--- src/rtl/mux4_rr_arbiter_pkg.sv ---
// Shared definitions for the 4-requester round-robin arbiter with 4:1 data select.
//   state_t  : arbiter state (IDLE = no owner, BUSY = one owner)
//   NUM_REQ  : number of requesters
//   SEL_W    : width of the binary owner index
//   rr_pick  : combinational round-robin scan of a request vector
package mux4_rr_arbiter_pkg;

    localparam int NUM_REQ = 4;
    localparam int SEL_W   = 2;

    typedef enum logic {
        IDLE = 1'b0,
        BUSY = 1'b1
    } state_t;

    typedef struct packed {
        logic             found;
        logic [SEL_W-1:0] idx;
    } pick_t;

    // First set bit of req, scanning upward from (last+1) and wrapping so
    // that last itself is considered at the very end. Walking the offsets
    // from far to near lets the nearest hit overwrite the earlier ones.
    function automatic pick_t rr_pick(input logic [NUM_REQ-1:0] req,
                                      input logic [SEL_W-1:0]   last);
        pick_t            p;
        logic [SEL_W-1:0] cand;
        p.found = 1'b0;
        p.idx   = last;
        for (int i = NUM_REQ; i >= 1; i--) begin
            cand = last + SEL_W'(i);
            if (req[cand]) begin
                p.found = 1'b1;
                p.idx   = cand;
            end
        end
        return p;
    endfunction

endpackage

--- src/rtl/mux4_rr_arbiter_mux_4x1.sv ---
// Plain 4:1 single-bit data selector.
//   i_d   : four data bits, i_d[k] belongs to requester k
//   i_sel : binary index of the selected bit
//   o_y   : i_d[i_sel]
module mux_4x1
    import mux4_rr_arbiter_pkg::*;
(
    input  logic [NUM_REQ-1:0] i_d,
    input  logic [SEL_W-1:0]   i_sel,
    output logic               o_y
);

    assign o_y = i_d[i_sel];

endmodule

--- src/rtl/mux4_rr_arbiter.sv ---
// Round-robin arbiter for four requesters that owns a shared 4:1 data select.
// A grant is held while its requester keeps req high, for at most MAX_HOLD
// consecutive cycles; hand-over to the next requester happens at the release
// edge with no idle cycle in between.
//   clk   : clock, rising edge
//   rst_n : asynchronous active-low reset
//   req   : per-requester request
//   d     : per-requester data bit
//   gnt   : registered one-hot grant (zero when idle)
//   sel   : registered binary index of the current owner (held while idle)
//   valid : registered, high while a grant is active
//   o     : d[sel] while valid, otherwise 0
module mux4_rr_arbiter
    import mux4_rr_arbiter_pkg::*;
#(
    parameter int MAX_HOLD = 8
) (
    input  logic                clk,
    input  logic                rst_n,
    input  logic [NUM_REQ-1:0]  req,
    input  logic [NUM_REQ-1:0]  d,
    output logic [NUM_REQ-1:0]  gnt,
    output logic [SEL_W-1:0]    sel,
    output logic                valid,
    output logic                o
);

    localparam logic [7:0] HOLD_MAX = 8'(MAX_HOLD);

    state_t               r_state;
    logic [NUM_REQ-1:0]   r_gnt;
    logic [SEL_W-1:0]     r_sel;
    logic                 r_valid;
    logic [7:0]           r_cnt;
    logic [SEL_W-1:0]     r_last;

    state_t               w_state_nxt;
    logic [NUM_REQ-1:0]   w_gnt_nxt;
    logic [SEL_W-1:0]     w_sel_nxt;
    logic                 w_valid_nxt;
    logic [7:0]           w_cnt_nxt;
    logic [SEL_W-1:0]     w_last_nxt;

    logic [NUM_REQ-1:0]   w_other;
    pick_t                w_pick_all;
    pick_t                w_pick_other;
    logic                 w_release;
    logic                 w_new_grant;
    logic [SEL_W-1:0]     w_new_idx;
    logic                 w_mux_o;

    // Requests from everyone except the current owner; gnt is one-hot on the
    // owner, so masking with it removes exactly that requester.
    assign w_other      = req & ~r_gnt;
    assign w_pick_all   = rr_pick(req, r_last);
    assign w_pick_other = rr_pick(w_other, r_last);
    assign w_release    = !req[r_sel] || (r_cnt == HOLD_MAX);

    always_comb begin
        w_state_nxt = r_state;
        w_gnt_nxt   = r_gnt;
        w_sel_nxt   = r_sel;
        w_valid_nxt = r_valid;
        w_cnt_nxt   = r_cnt;
        w_last_nxt  = r_last;
        w_new_grant = 1'b0;
        w_new_idx   = r_last;

        case (r_state)
            IDLE: begin
                if (w_pick_all.found) begin
                    w_new_grant = 1'b1;
                    w_new_idx   = w_pick_all.idx;
                end
            end
            BUSY: begin
                if (!w_release) begin
                    if (r_cnt != HOLD_MAX) begin
                        w_cnt_nxt = r_cnt + 8'd1;
                    end
                end else if (w_pick_other.found) begin
                    w_new_grant = 1'b1;
                    w_new_idx   = w_pick_other.idx;
                end else if (req[r_sel]) begin
                    // Hold expired but nobody else is waiting: keep the
                    // grant and start a fresh hold window.
                    w_cnt_nxt = 8'd1;
                end else begin
                    // sel deliberately keeps its last value while idle.
                    w_state_nxt = IDLE;
                    w_gnt_nxt   = '0;
                    w_valid_nxt = 1'b0;
                    w_cnt_nxt   = 8'd0;
                end
            end
            default: begin
                w_state_nxt = IDLE;
                w_gnt_nxt   = '0;
                w_valid_nxt = 1'b0;
                w_cnt_nxt   = 8'd0;
            end
        endcase

        if (w_new_grant) begin
            w_state_nxt          = BUSY;
            w_gnt_nxt            = '0;
            w_gnt_nxt[w_new_idx] = 1'b1;
            w_sel_nxt            = w_new_idx;
            w_valid_nxt          = 1'b1;
            w_cnt_nxt            = 8'd1;
            w_last_nxt           = w_new_idx;
        end
    end

    // last resets to the top index so that requester 0 wins the first scan.
    always_ff @(posedge clk or negedge rst_n) begin
        if (!rst_n) begin
            r_state <= IDLE;
            r_gnt   <= '0;
            r_sel   <= '0;
            r_valid <= 1'b0;
            r_cnt   <= 8'd0;
            r_last  <= SEL_W'(NUM_REQ - 1);
        end else begin
            r_state <= w_state_nxt;
            r_gnt   <= w_gnt_nxt;
            r_sel   <= w_sel_nxt;
            r_valid <= w_valid_nxt;
            r_cnt   <= w_cnt_nxt;
            r_last  <= w_last_nxt;
        end
    end

    mux_4x1 u_mux (
        .i_d   (d),
        .i_sel (r_sel),
        .o_y   (w_mux_o)
    );

    assign gnt   = r_gnt;
    assign sel   = r_sel;
    assign valid = r_valid;
    assign o     = r_valid & w_mux_o;

endmodule

--- config.mk ---
export PLATFORM = asap7
export DESIGN_NAME = mux4_rr_arbiter
export DESIGN_NICKNAME = d
export VERILOG_FILES = /design/src/rtl/mux4_rr_arbiter_pkg.sv /design/src/rtl/mux4_rr_arbiter_mux_4x1.sv /design/src/rtl/mux4_rr_arbiter.sv
export SDC_FILE = /design/constraint.sdc
export NUM_CORES = 1
export LEC_CHECK = 0
export ABC_AREA = 1
export BUFFER_PORTS_ARGS = -buffer_cell BUFx2_ASAP7_75t_R
export CAP_MARGIN = 25
export CORE_AREA = 1 1 8.1 8.3
export CORNER = TC
export CTS_CLUSTER_SIZE = 30
export DETAILED_ROUTE_END_ITERATION = 8
export DIE_AREA = 0 0 9.1 9.3
export PLACE_DENSITY = 0.68
export SLEW_MARGIN = 20
export SYNTH_ARGS = -nofsm -noshare
export SYNTH_HDL_FRONTEND = slang
export SYNTH_SLANG_ARGS = --single-unit
--- constraint.sdc ---
# times in ps, capacitances in fF
create_clock -name clk -period 330 [get_ports clk]
set_input_delay 33 -clock clk [delete_from_list [all_inputs] [get_ports clk]]
set_output_delay 33 -clock clk [all_outputs]
set_load 10 [all_outputs]
---- Word level (Yosys, flattened, before mapping) ----
Cells that the tools add are included.
word-level totals
  register bits ........................... 18
  input bits .............................. 10
  output and inout port bits .............. 8
  word-level logic and storage cells ...... 93
operators by class
  add/sub/neg operators ................... 4
  $lt $le $gt $ge ......................... 7
  equal/unequal tests ..................... 5
  multiplexer cells ....................... 59
  bitwise operators ....................... 4
  reduce and logical (&&, ||, !) cells .... 8
operators by type and width
  cell                                                                                  number
  8-bit two-way mux                                                                     5
  1-bit two-way mux                                                                     25
  3-bit two-way mux                                                                     8
  1-bit binary-select mux with 2-bit select                                             10
  4-bit two-way mux                                                                     5
  2-bit by 3-bit < comparator with 1-bit output (second input constant)                 6
  8-bit by 1-bit adder with 8-bit output (second input constant)                        1
  8-bit by 4-bit equality test with 1-bit output (second input constant)                1
  8-bit by 4-bit != test with 1-bit output (second input constant)                      1
  2-bit two-way mux                                                                     3
  2-bit adder (second input constant)                                                   2
  4-bit AND                                                                             1
  4-bit inverter                                                                        1
  2-bit case mux with 2 select lines                                                    1
  4-bit AND reduction                                                                   1
  2-bit nonzero test                                                                    2
  3-bit by 2-bit != test with 1-bit output (second input constant)                      1
  3-bit AND reduction                                                                   1
  3-bit nonzero test                                                                    1
  2-bit by 1-bit adder with 2-bit output (second input constant)                        1
  1-bit demux with 2-bit select                                                         1
  2-bit by 1-bit greater-or-equal comparator with 1-bit output (second input constant)  1
  2-bit by 1-bit != test with 1-bit output (second input constant)                      1
  2-bit != test (second input constant)                                                 1
  other kinds (6)                                                                       6

---- Depth between registers and ports, before layout ----
Gate-level depths: netlist (run 1).
  depth in word-level cells ............... 16
  gate-level depth with buffers ........... 12
  mapped depth without buffers ............ 11

---- By module ----
A second synthesis (run 1) with hierarchy kept.
second synthesis, totals
  cells, all modules ...................... 208
  area, all modules ....................... 24.626 µm²
modules (own cells, without submodules)
  module           times used  cells an instance  area each (µm²)  seq. area each (µm²)
  mux4_rr_arbiter  1           199                23.751           6.823
  mux_4x1          1           9                  0.875            0.000

---- Worst setup path before layout (run 1) ----
OpenSTA, ideal clock, no wires.
  kind .................................... register to register
  from .................................... register r_last[0]
  to ...................................... register r_cnt[7]
  arrival ................................. 292.9 ps
  required time ........................... 301.5 ps
  setup slack ............................. 8.6 ps
  cell stages (with the launch flop) ...... 11
  cell sequence ........................... DFFASRHQNx1 > BUFx12f > INVx3 > NAND2x1 > NAND2x1 > INVx1 > AND3x1 > BUFx2 > OR4x1 > OR3x1 > OAI21x1
on the way
  longest elaborated chain between the ends .. 11
  elaborated cells on any way between the ends .. 36
ends and longest elaborated chain
  element                                                                                RTL line                                              source
  start: declaration                                                                     mux4_rr_arbiter.sv:35                                 logic [SEL_W-1:0] r_last;
  start signal: assignment                                                               mux4_rr_arbiter.sv:123                                r_last <= SEL_W'(NUM_REQ - 1);
  start signal: assignment                                                               mux4_rr_arbiter.sv:130                                r_last <= w_last_nxt;
  2-bit adder / 1-bit binary-select mux with 2-bit select (equally long branches)        mux4_rr_arbiter_pkg.sv:31, mux4_rr_arbiter_pkg.sv:32
  1-bit binary-select mux with 2-bit select / 1-bit two-way mux (equally long branches)  mux4_rr_arbiter_pkg.sv:32                             if (req[cand]) begin
  1-bit two-way mux (implied by the code) / 3-bit two-way mux (equally long branches)    mux4_rr_arbiter_pkg.sv:32
  3-bit two-way mux (3 in a row)                                                         mux4_rr_arbiter_pkg.sv:32
  1-bit two-way mux                                                                      mux4_rr_arbiter.sv:81                                 end else if (w_pick_other.found) begin
  1-bit two-way mux                                                                      mux4_rr_arbiter.sv:77                                 if (!w_release) begin
  1-bit case mux with 2 select lines                                                     mux4_rr_arbiter.sv:69                                 case (r_state)
  3-bit by 2-bit != test with 1-bit output (no line), or another cell as far along       --
  3-bit AND reduction (no line)                                                          --
  end signal: assignment                                                                 mux4_rr_arbiter.sv:129                                r_cnt <= w_cnt_nxt;
  end: declaration                                                                       mux4_rr_arbiter.sv:34                                 logic [7:0] r_cnt;
Several ways; a longest one is shown, not always the timed one. The select of a mux whose other input is x is not followed.
A chain may end at the register's enable or synchronous reset.

---- Worst setup path in the final report (run 1) ----
  from .................................... register r_last[0]
  to ...................................... register r_cnt[6]
The elaborated chain is that of the path after synthesis.

==> metrics.yaml, run 1 <==
seq_area_um2: 6.82
area_growth_pct: 17.2
coreArea_um2: 49.7
wl_um: 416
cpPeakStageDelay_ps: 63
drc: 0
mostFrequentLayoutCell: "NAND2x1"
p_per_area_nw_per_um2: 24300
syn_area_um2: 24.4
synth_adder_area_share_pct: 0
cts_tree: "done"
synth_comb_area_leader: "simple AND/OR/NAND/NOR gates"
clock_latency_ps: 45
dieArea_um2: 84.6
avgViaCountPerCell: 5.81
crit_buf_inv: 4
synth_seq_area_share_pct: 28.0
htree_levels: 1
cp_common_cell: "NAND2x1"
crit_arrival_ps: 343
max-cap-violations: 0
yosysUniqueCellTypes: 28
die_y_um: 9.30
cts_resized: 0
synth_compound_gate_area_share_pct: 22.7
critPathTopFamily: "buffers and inverters"
grt_overflow: 0
p_leak_nw: 19.4
synth-xor-area-share_pct: 0.658
outcome: "complete, no violations"
ys_seq_elements: 18
cts_root_buffer: "BUFx2"
gr-usage-all-layers_pct: 6.68
cp_max_fo: 16
drtIter0Drc: 25
grt_max_degree: 19
hold_path_class: "input pin to asynchronous set/reset pin"
final.min_clock_period_ps: 316
grt_pass1_wl_um: 725
wl_per_cell_um: 1.39
multi_input_area_um2: 15.1
clk_pin_slew_ps: 31
place_area_um2: 27.7
synth_warnings: 1
crit_path_end_kind: "flip-flop"
mostFrequentLayoutCells: "NAND2x1 (37), NOR2x1 (24), INVx1 (22), OAI21x1 (22), BUFx2 (21)"
clock_skew_ps: 3.67
p_total_mw: 0.695
io-pin-count: 18
fmax_mhz: 3160
avgSynthCellArea_um2: 0.121
post-route-period-util_pct: 95.9
hold_ws_ps: 5.72
clock-sinks: 18
cpMaxStageDelayCell: "DFFASRHQNx1"
rsz0062_at_grt: "no"
fin_tns_setup_ps: 0
ant_nets: 0
dieWidth_um: 9.10
slew_headroom_pct: 74.5
syn_inst: 202
worst_pin_slew_ps: 81.6
stdcell_area_um2: 28.5
grt_pass1_vias: 1646
cts_buffers: 3
vias: 1738
cp_cell_sequence: "BUFx6f -> INVx3 -> NAND2x1 -> NAND2x1 -> INVx1 -> AND3x1 -> BUFx3 -> AO21x1 -> OAI21x1 -> AOI21x1"
ir_drop_mv: 5.50
setup_viol: 0
worst-endpoint-required_ps: 357
portBuffers: 17
gp_congestion: 0.542
dpl.hpwl_um: 361
drive_gt1_share_pct: 25.9
start_util_pct: 49.1
hold_violations: 0
criticalPathCategory: "flip-flop to flip-flop"
drv_slew: 0
fillers: 307
fin_nets: 258
drt_pass1_iterations: 3
diodes: 0
cts_max_path_buffers: 2
post-route-util_pct: 57.5
synth_simple_gate_area_share_pct: 38.5
std_cell_rows: 26
cp-start-kind: "flip-flop"
## worst paths after layout
kind                                  startpoint                    end  slack (ps)  depth (start not counted)
min in group clk            r_cnt[7]$_DFFE_PN0P_   r_cnt[7]$_DFFE_PN0P_          63                          1
hold reg to reg             r_cnt[7]$_DFFE_PN0P_   r_cnt[7]$_DFFE_PN0P_          63                          1
setup reg to reg           r_last[0]$_DFFE_PN1P_   r_cnt[6]$_DFFE_PN0P_          14                         10
setup / recovery           r_last[0]$_DFFE_PN1P_   r_cnt[6]$_DFFE_PN0P_          14                         10
hold / removal                             rst_n   r_cnt[4]$_DFFE_PN0P_           6                          2
max in group asynchronous                  rst_n  r_last[1]$_DFFE_PN1P_         275                          2
## routing by layer
layer	up-vias	wire, µm	track usage, %
M7	-	0	0
M6	0	0	0
M5	0	19	2.50
M4	21	26	1.16
M3	72	205	12.6
M2	928	165	16.4
M1	717	-	-
## synth_stat cells
library cell  instances  area share [%]
NAND3x1               6             3.9
OAI21x1              22              11
BUFx3                 2            0.72
BUFx6f                1            0.60
INVx1                22             3.9
DFFASRHQNx1          18              28
XNOR2x2               1            0.66
OA211x2               1            0.48
BUFx5                 1            0.48
AND2x2                9             3.2
INVx3                 1            0.30
AO21x1                4             1.4
INVx2                 4            0.96
BUFx12f               2             2.2
NOR2x2                3             1.8
OR4x1                 1            0.42
OAI22x1               1            0.60
NAND2x1              37              13
TIEHIx1               1            0.18
OA21x2                6             2.5
OR3x1                 6             2.2
NOR2x1               24             8.6
INVx6                 1            0.48
NAND2x2               3             1.8
AOI21x1              14             6.7
BUFx2                 1            0.30
AND3x1                9             3.2
AO32x1                1            0.48
## state kept, by name (all words and copies together), names as in the netlist
signal / cells
r_cnt: 8
gnt: 4
r_last: 2
sel: 2
r_state: 1
valid: 1
## where the power goes
group / switching [mW] / internal (mW) / total, mW
Combinational: 0.351 / 0.200 / 0.551
Sequential: 0.0182 / 0.0860 / 0.104
Clock: 0.0194 / 0.0195 / 0.0389
Total: 0.389 / 0.306 / 0.695
## worst register-to-register path, delay by kind of cell, from the launching register on
kind	cells	stage delay, ps
flops	1	63
buf+inv	4	90
compound gates	3	71
simple gates	3	75
## cells by family (layout without fill, tap and decap cells)
logic type             after synthesis  after routing
other                                1             18
AND/OR/NAND/NOR                     98             98
flip-flops                          18             18
AO/OA/AOI/OAI                       49             49
buffers and inverters               35             63
XOR/XNOR                             1              1
## per-stage QoR
stage          cells  setup slack [ps]
2_1_floorplan    219              8.61
3_3_place_gp     290              5.68
6_report         299              13.5
4_1_cts          295              5.91
5_1_grt          299              2.60
3_5_place_dp     290              5.94
## timing repair
item / 4_1_cts / 5_1_grt
setup buffers: 0 / 4
hold buffers: 1 / 0
setup endpoints to repair: 0 / 6
endpoints found under the hold margin: 16 / 0
## layout make-up
type | instances | area share [%]
Clock buffer | 4 | 1.38
Tie cell | 18 | 2.76
Inverter | 28 | 4.85
Tap cell | 52 | 5.31
Sequential cell | 18 | 23.9
Multi-Input combinational cell | 148 | 52.8
Timing Repair Buffer | 31 | 8.99
Power figures use the tool's default switching activity.
==> run 2: changes to the inputs <==
- clock period: 330 -> 290 ps (I/O delays scaled with it)
==> metrics.yaml, run 2 (same netlist as run 1, synthesis figures left out) <==
dieWidth_um: 9.10  # unchanged
worst_pin_slew_ps: 83.3  # +1.72 ps
violations: "negative setup slack"
crit_path_end_kind: "flip-flop"
drc: 0  # unchanged
worstSetupEndpoint: "gnt[1]$_DFFE_PN0P_"
cts_max_path_buffers: 2  # unchanged
crit-reg2reg-launch: "r_last[0]$_DFFE_PN1P_"
hold_violations: 0  # unchanged
wl_um: 475  # +14%
die_y_um: 9.30  # unchanged
p_int_mw: 0.439  # +44%
worst-endpoint-required_ps: 321  # -36 ps
gp_congestion: 0.562  # +3.7%
cp-start-kind: "flip-flop"
max-cap-violations: 0  # unchanged
ff2ff_path_depth: 11  # +1
grt_max_degree: 19  # unchanged
p_leak_nw: 25.6  # +32%
grt_overflow: 0  # unchanged
portBuffers: 17  # unchanged
fin_nets: 299  # +16%
cts_tree: "done"
avgViaCountPerCell: 5.74  # -1.3%
fin_cells: 339  # +13%
ant_nets: 0  # unchanged
area_growth_pct: 34.1
clock-sinks: 18  # unchanged
fin_ws_ps: -24.8  # -38.3 ps
mostFrequentLayoutCell: "BUFx3"
fmax_mhz: 3180  # +0.54%
post-place-ws_ps: -21.8  # -27.7 ps
p_sw_share_pct: 52.4  # -3.7 points
vias: 1945  # +12%
std_cell_rows: 26  # unchanged
outcome: "complete, but fails checks"
fillers: 271  # -12%
combPwrFrac_pct: 83.7  # +4.3 points
clk_pin_slew_ps: 29  # -2 ps
placed_cells: 330  # +14%
mostFrequentLayoutCells: "BUFx3 (49), NAND2x1 (33), NOR2x1 (23)"
drv_slew: 0  # unchanged
drtIter0Drc: 21  # -16%
p_per_area_nw_per_um2: 28200  # +16%
largest_reg_flops: 8  # unchanged
cts_root_buffer: "BUFx2"
power.switching_mw: 0.482  # +24%
slew_headroom_pct: 74.0  # -0.54 points
final.min_clock_period_ps: 315  # -1.70 ps
setup_viol: 13  # +13
multi_input_area_um2: 15.5  # +2.8%
clock_skew_ps: 3.46  # -0.205 ps
drive_gt1_share_pct: 39.0  # +13 points
hold_path_class: "input pin to asynchronous set/reset pin"
critPathLaunch: "r_last[0]$_DFFE_PN1P_"
sequentialPowerShare_pct: 12.8  # -2.2 points
diodes: 0  # unchanged
coreArea_um2: 49.7  # unchanged
dieArea_um2: 84.6  # unchanged
rsz0062_at_grt: "yes"
r2r_slack_ps: -25  # -38 ps
grt_pass1_wl_um: 792  # +9.2%
start_util_pct: 49.1  # unchanged
p_clk_share_pct: 3.5  # -2.1 points
max_flop_register: "r_cnt"
criticalPathCategory: "flip-flop to flip-flop"
ir_drop_mv: 5.14  # -6.5%
crit_arrival_ps: 345  # +2 ps
dpl.hpwl_um: 405  # +12%
htree_levels: 1  # unchanged
grt_pass1_vias: 1866  # +13%
cp_max_fo: 7  # -9
seq_area_um2: 6.82  # unchanged
r2r-end: "gnt[1]$_DFFE_PN0P_"
drt_pass1_iterations: 3  # unchanged
io-pin-count: 18  # unchanged
gr-usage-all-layers_pct: 7.44  # +0.76 points
cts_buffers: 3  # unchanged
clock_latency_ps: 44  # about the same
wl_per_cell_um: 1.40  # +0.71%
post-route-period-util_pct: 109  # +13 points
==> run 2: cell types whose count changed in the layout (fill, tap and decap cells not counted), sizes merged <==
cell / delta
BUF: +40
==> run 2: what timing repair did <==
action,4_1_cts,5_1_grt
hold buffers,1,0
endpoints found under the hold margin,18,0
setup endpoints to repair,12,15
cloned,1,0
setup buffers,4,0
pin swaps,11,6
resized for setup,7,5
==> run 2: worst min path at each step <==
stage / from / to / cells past startpoint
2_1_floorplan: rst_n / r_last[0]$_DFFE_PN1P_ / 0
3_3_place_gp: rst_n / r_cnt[6]$_DFFE_PN0P_ / 1
3_5_place_dp: rst_n / r_cnt[6]$_DFFE_PN0P_ / 1
4_1_cts: rst_n / r_cnt[3]$_DFFE_PN0P_ / 2
5_1_grt: rst_n / r_cnt[6]$_DFFE_PN0P_ / 2
6_report: rst_n / r_cnt[6]$_DFFE_PN0P_ / 2
==> run 2: layer usage <==
layer | track usage [%] | vias to the layer above | wire length [µm]
M1 | - | 798 | -
M2 | 17.0 | 1053 | 180
M3 | 15.2 | 74 | 242
M4 | 1.26 | 20 | 32
M5 | 2.60 | 0 | 19
M6 | 0 | 0 | 0
M7 | 0 | - | 0
==> run 2: per-stage QoR <==
stage,cell area [µm²],total power [mW],utilization (%),setup TNS [ps],hold WS (ps)
final,32.7,0.921,65.8,-140,2.91
after global routing,32.7,0.957,65.8,-236,3.02
after CTS,32.4,0.918,65.3,-103,3.58
after global placement,31.4,0.847,63.3,-105,42.4
after floorplan,25.3,0.673,-,-136,2.33
after detailed placement,31.4,0.851,63.3,-125,42.6
==> run 2: power by group through the flow <==
stage                     registers, mW  clock network [mW]  logic, mW
final                             0.118              0.0318      0.771
after global routing              0.119              0.0354      0.803
after CTS                         0.118              0.0332      0.767
after detailed placement          0.120                   0      0.732
after global placement            0.119                   0      0.728
after floorplan                   0.117                   0      0.556
==> run 2: final cells by class <==
cell class                 instances  share of cell area (%)
inverter                          28                    4.51
multi-input combinational        148                    47.5
sequential                        18                    20.9
timing repair buffer              72                    19.4
clock buffer                       3                   0.670
tie                               18                    2.41
tap                               52                    4.64
==> run 2: worst max-delay path, stage by stage, from the launching register on <==
cell         delay [ps]
DFFASRHQNx1          70
BUFx6f               30
XNOR2x2              46
INVx2                17
NAND2x1              16
AND2x2               26
INVx2                 8
OAI21x1              14
NAND3x1              21
NAND2x2              22
INVx2                13
OAI21x1              13
